$ cat config.mk
export PLATFORM = asap7
export DESIGN_NAME = traffic
export DESIGN_NICKNAME = d
export VERILOG_FILES = /design/src/rtl/traffic_pkg.sv /design/src/rtl/traffic_phase_timer.sv /design/src/rtl/traffic.sv
export SDC_FILE = /design/constraint.sdc
export NUM_CORES = 1
export LEC_CHECK = 0
export CAP_MARGIN = 25
export CORE_MARGIN = 1
export CORE_UTILIZATION = 30
export CORNER = TC
export CTS_CLUSTER_DIAMETER = 8
export DETAILED_ROUTE_END_ITERATION = 10
export DONT_BUFFER_PORTS = 1
export HOLD_SLACK_MARGIN = 5.0
export SLEW_MARGIN = 20
export SYNTH_ARGS = -nofsm -noshare
export SYNTH_HDL_FRONTEND = slang
export SYNTH_SLANG_ARGS = --single-unit
export TNS_END_PERCENT = 5
$ cat constraint.sdc
# times in ps, capacitances in fF
create_clock -name clk -period 195 [get_ports clk]
set_input_delay 19.5 -clock clk [delete_from_list [all_inputs] [get_ports clk]]
set_output_delay 19.5 -clock clk [all_outputs]
set_load 2 [all_outputs]
$ cat src/rtl/traffic_pkg.sv
// Shared lamp encodings, state enum and timer width for the traffic light controller.
// Lamps are one-hot {red, yellow, green}; states pair each approach's green with its yellow.
package traffic_pkg;

    localparam logic [2:0] RED    = 3'b100;
    localparam logic [2:0] YELLOW = 3'b010;
    localparam logic [2:0] GREEN  = 3'b001;

    localparam int CNT_W = 8;

    // Bit 0 selects yellow, bits [2:1] select the approach (N, S, E, W).
    typedef enum logic [2:0] {
        N_G = 3'd0,
        N_Y = 3'd1,
        S_G = 3'd2,
        S_Y = 3'd3,
        E_G = 3'd4,
        E_Y = 3'd5,
        W_G = 3'd6,
        W_Y = 3'd7
    } state_e;

    function automatic logic [2:0] lamp_for(input state_e st, input logic [1:0] approach);
        logic [2:0] lamp;
        lamp = RED;
        if (st[2:1] == approach) begin
            lamp = st[0] ? YELLOW : GREEN;
        end
        return lamp;
    endfunction

endpackage

$ cat src/rtl/traffic_phase_timer.sv
// Phase timer: counts cycles in the current phase and flags the last one.
// A count at or beyond the final value also expires, so a corrupted count recovers in one edge.
module traffic_phase_timer #(
    parameter int WIDTH = 8
) (
    input  logic             clk,
    input  logic             rst,
    input  logic [WIDTH-1:0] dur_i,
    output logic             expire_o
);

    logic [WIDTH-1:0] cnt;
    logic [WIDTH-1:0] cnt_d;
    logic [WIDTH-1:0] last;

    always_comb begin
        last     = dur_i - WIDTH'(1);
        expire_o = (cnt >= last);
        cnt_d    = expire_o ? '0 : cnt + WIDTH'(1);
    end

    always_ff @(posedge clk or negedge rst) begin
        if (!rst) begin
            cnt <= '0;
        end else begin
            cnt <= cnt_d;
        end
    end

endmodule

$ cat src/rtl/traffic.sv
// Fixed-time four-way traffic light controller: N -> S -> E -> W, each green then yellow.
// Moore outputs decoded from the state register; the phase timer decides when to advance.
module traffic
    import traffic_pkg::*;
#(
    parameter int GREEN_CYCLES  = 4,
    parameter int YELLOW_CYCLES = 2
) (
    input  logic       clk,
    input  logic       rst,
    output logic [2:0] n,
    output logic [2:0] s,
    output logic [2:0] e,
    output logic [2:0] w
);

    state_e           st;
    state_e           st_d;
    logic [CNT_W-1:0] dur;
    logic             expire;

    always_comb begin
        dur = st[0] ? CNT_W'(YELLOW_CYCLES) : CNT_W'(GREEN_CYCLES);
    end

    traffic_phase_timer #(
        .WIDTH (CNT_W)
    ) u_timer (
        .clk      (clk),
        .rst      (rst),
        .dur_i    (dur),
        .expire_o (expire)
    );

    always_ff @(posedge clk or negedge rst) begin
        if (!rst) begin
            st <= N_G;
        end else begin
            st <= st_d;
        end
    end

    // All eight codes are live, so the rotation is a plain wrap-around increment.
    always_comb begin
        st_d = st;
        if (expire) begin
            st_d = state_e'(3'(st + 3'd1));
        end
    end

    always_comb begin
        n = lamp_for(st, 2'd0);
        s = lamp_for(st, 2'd1);
        e = lamp_for(st, 2'd2);
        w = lamp_for(st, 2'd3);
    end

endmodule

==> run metrics <==
drt wl/cell 1.03 um; CTS tree built; HPWL Detailed 62.6 um; maximum clock path buffer count 2; hold_ws around 8 ps; RSZ-0062 raised after global routing true; area of the multi-input gates around 2.4 um2; share of cells above drive strength 1 51.9%; DIE HEIGHT 6.02 um; Synth top area share 39.0%; final worst slack -4.05 ps; vias in the first global route 334; Largest delay share family, worst path flip-flops; asr flop ratio synth 100%; most frequent cells after synthesis AND3x1, DFFASRHQNx1, INVx1, NAND2x1, BUFx3; Critical Path RT 176 ps; IO Pins 14; pin count of the biggest net entering global routing 8; via count 340; Port Buffers 0; dpl cells 70; gr usage total 3.18%; ys flop type DFFASRHQNx1; max_slew headroom roughly 83%; Final Hold Fails 0; Synth Instances 37; worst clock skew 1.42 ps; fmax 5.02 GHz; Slew Viols, Final 0; crit path cell chain BUFx6f, OR3x1, INVx2; vias per cell 4.25; clk sinks 5; Iter 0 DRT Violations 0; area delta synth->final 42.0%; failing checks negative setup slack; Clock transition at path regs ~12 ps; Pwr per Cell Area 7760 nW/um2; fin crit period 199 ps; antenna viol nets, final 0; drt first pass iters 1; # fillers 93; number of H-tree levels 1; drc violations 0; starting density of the core 32.1%; register area 1.90 um2; final setup TNS -13.2 ps; Final nets 55; slowest CP cell DFFASRHQNx1; Post-Layout Cell Count 80; Post-Syn Area 4.86 um2; Die X 6.02 um; antenna cells 0; first-pass GRT wire length 134 um; Buf/Inv on CP 2; maximum VDD drop 1.04 mV; CP Max Fanout 7; Rows 14; CP endpoint kind primary output; Core Box Area 15.1 um2; largest area contributor in the netlist DFFASRHQNx1; critical path arrival 180 ps; WS Path Type register to primary output; Synth cell types 19; CP Launch Type register; status complete, but fails checks; TritonCTS buffer count 3; Clk Latency, worst-skew pair 35 ps; die area 36.3 um2; min-delay worst type input port to async pin; Final Cycle Share 102%; gpl congestion 0.465; Lkg Pwr 6.86 nW; Max-Cap Viols 0; flops & latches, synth 5; total congestion overflow 0; # setup viols final 7; top cells by area, synth DFFASRHQNx1, AND3x1, NAND2x1; Largest stage delay, worst path roughly 71 ps; Seq/Total Area, Yosys 39.0%; YS warnings 1; worst slew pin tran 55.8 ps; clock root buffer BUFx2; Post-Syn Area per Cell 0.131 um2; Total Wirelength between 80 and 90 um
metal layers:
layer	share of wire, %	track usage [%]	vias up	wire length (um)
M4	3.7	0.241	12	3
M3	46	5.21	19	38
M7	0	0	-	0
M1	-	-	133	-
M5	9.8	4.09	0	8
M6	0	0	0	0
M2	38	6.42	176	31
timing repair:
action,4_1_cts,5_1_grt
hold endpoints to repair,5,0
setup buffers,1,2
endpoints found under the setup margin,8,8
hold buffers,3,0
resized for setup,3,3
where the power goes:
group / leakage, nW / switching [mW] / internal (mW) / total [mW]
Clock: 0.273 / 0.0117 / 0.0205 / 0.0322
Sequential: 0.793 / 0 / 0.0191 / 0.0191
Combinational: 5.80 / 0.00139 / 0.000783 / 0.00218
cell families (layout without fill, tap and decap cells):
kind of cell	after synthesis	in the layout	synth area share [%]
and+or+nand+nor	16	16	30.0
buffers and inverters	9	20	13.2
DFF	5	5	39.0
AOI/OAI and AO/OA	3	3	6.61
xor gates and xnor gates	3	3	10.2
other	1	5	0.901
per-stage QoR:
stage / util [%] / worst slack (ps) / power (mW) / instance area [um2]
floorplan: - / 26.5 / 0.0202 / 5.03
global placement: 38.9 / 17.5 / 0.0202 / 5.88
detailed placement: 38.9 / 13.7 / 0.0202 / 5.88
CTS: 43.6 / -5.52 / 0.0538 / 6.59
global route: 45.7 / -9.75 / 0.0554 / 6.90
finish: 45.7 / -4.05 / 0.0535 / 6.90
worst min-delay path: cells and delay by family:
| kind | cells | cell delay [ps] |
|---|---|---|
| buf+inv | 3 | 51 |
flip-flops by register name, indices dropped and copies added (netlist names):
signal / cells
st: 3
u_timer.cnt: 2
worst paths after layout:
check	start	end	slack (ps)	depth (start not counted)
min reg2reg	u_timer.cnt[0]$_DFF_PN0_	st[0]$_DFFE_PN0P_	81	2
max reg2reg	u_timer.cnt[0]$_DFF_PN0_	st[2]$_DFFE_PN0P_	26	3
max in group asynchronous	rst	u_timer.cnt[1]$_DFF_PN0_	172	3
max	st[1]$_DFFE_PN0P_	w[1]	-4	3
min in group clk	u_timer.cnt[0]$_DFF_PN0_	st[0]$_DFFE_PN0P_	81	2
min	rst	u_timer.cnt[0]$_DFF_PN0_	8	3
layout make-up:
cell class                 count  share of cell area [%]
multi-input combinational     22                    35.5
inverter                       5                    3.59
sequential                     5                    27.5
tap                           28                    11.8
clock buffer                   4                    4.23
timing repair buffer          11                    14.2
tie                            5                    3.17
cell usage in the layout, fill, tap and decap left out:
cell type and instances:
AO21x2 1, OAI21x1 1, OA21x2 1, AND3x2 2
NAND2x2 1, AND2x2 1, NAND2x1 3, BUFx2 7
TIEHIx1 5, AND3x1 3, XNOR2x2 1, NOR2x2 1
XNOR2x1 1, DFFASRHQNx1 5, BUFx3 7, NOR2x1 2
OR3x1 2, BUFx6f 1, OR2x6 1, XOR2x2 1
INVx1 3, INVx2 2
No activity file was read; power rests on OpenSTA's default activity.
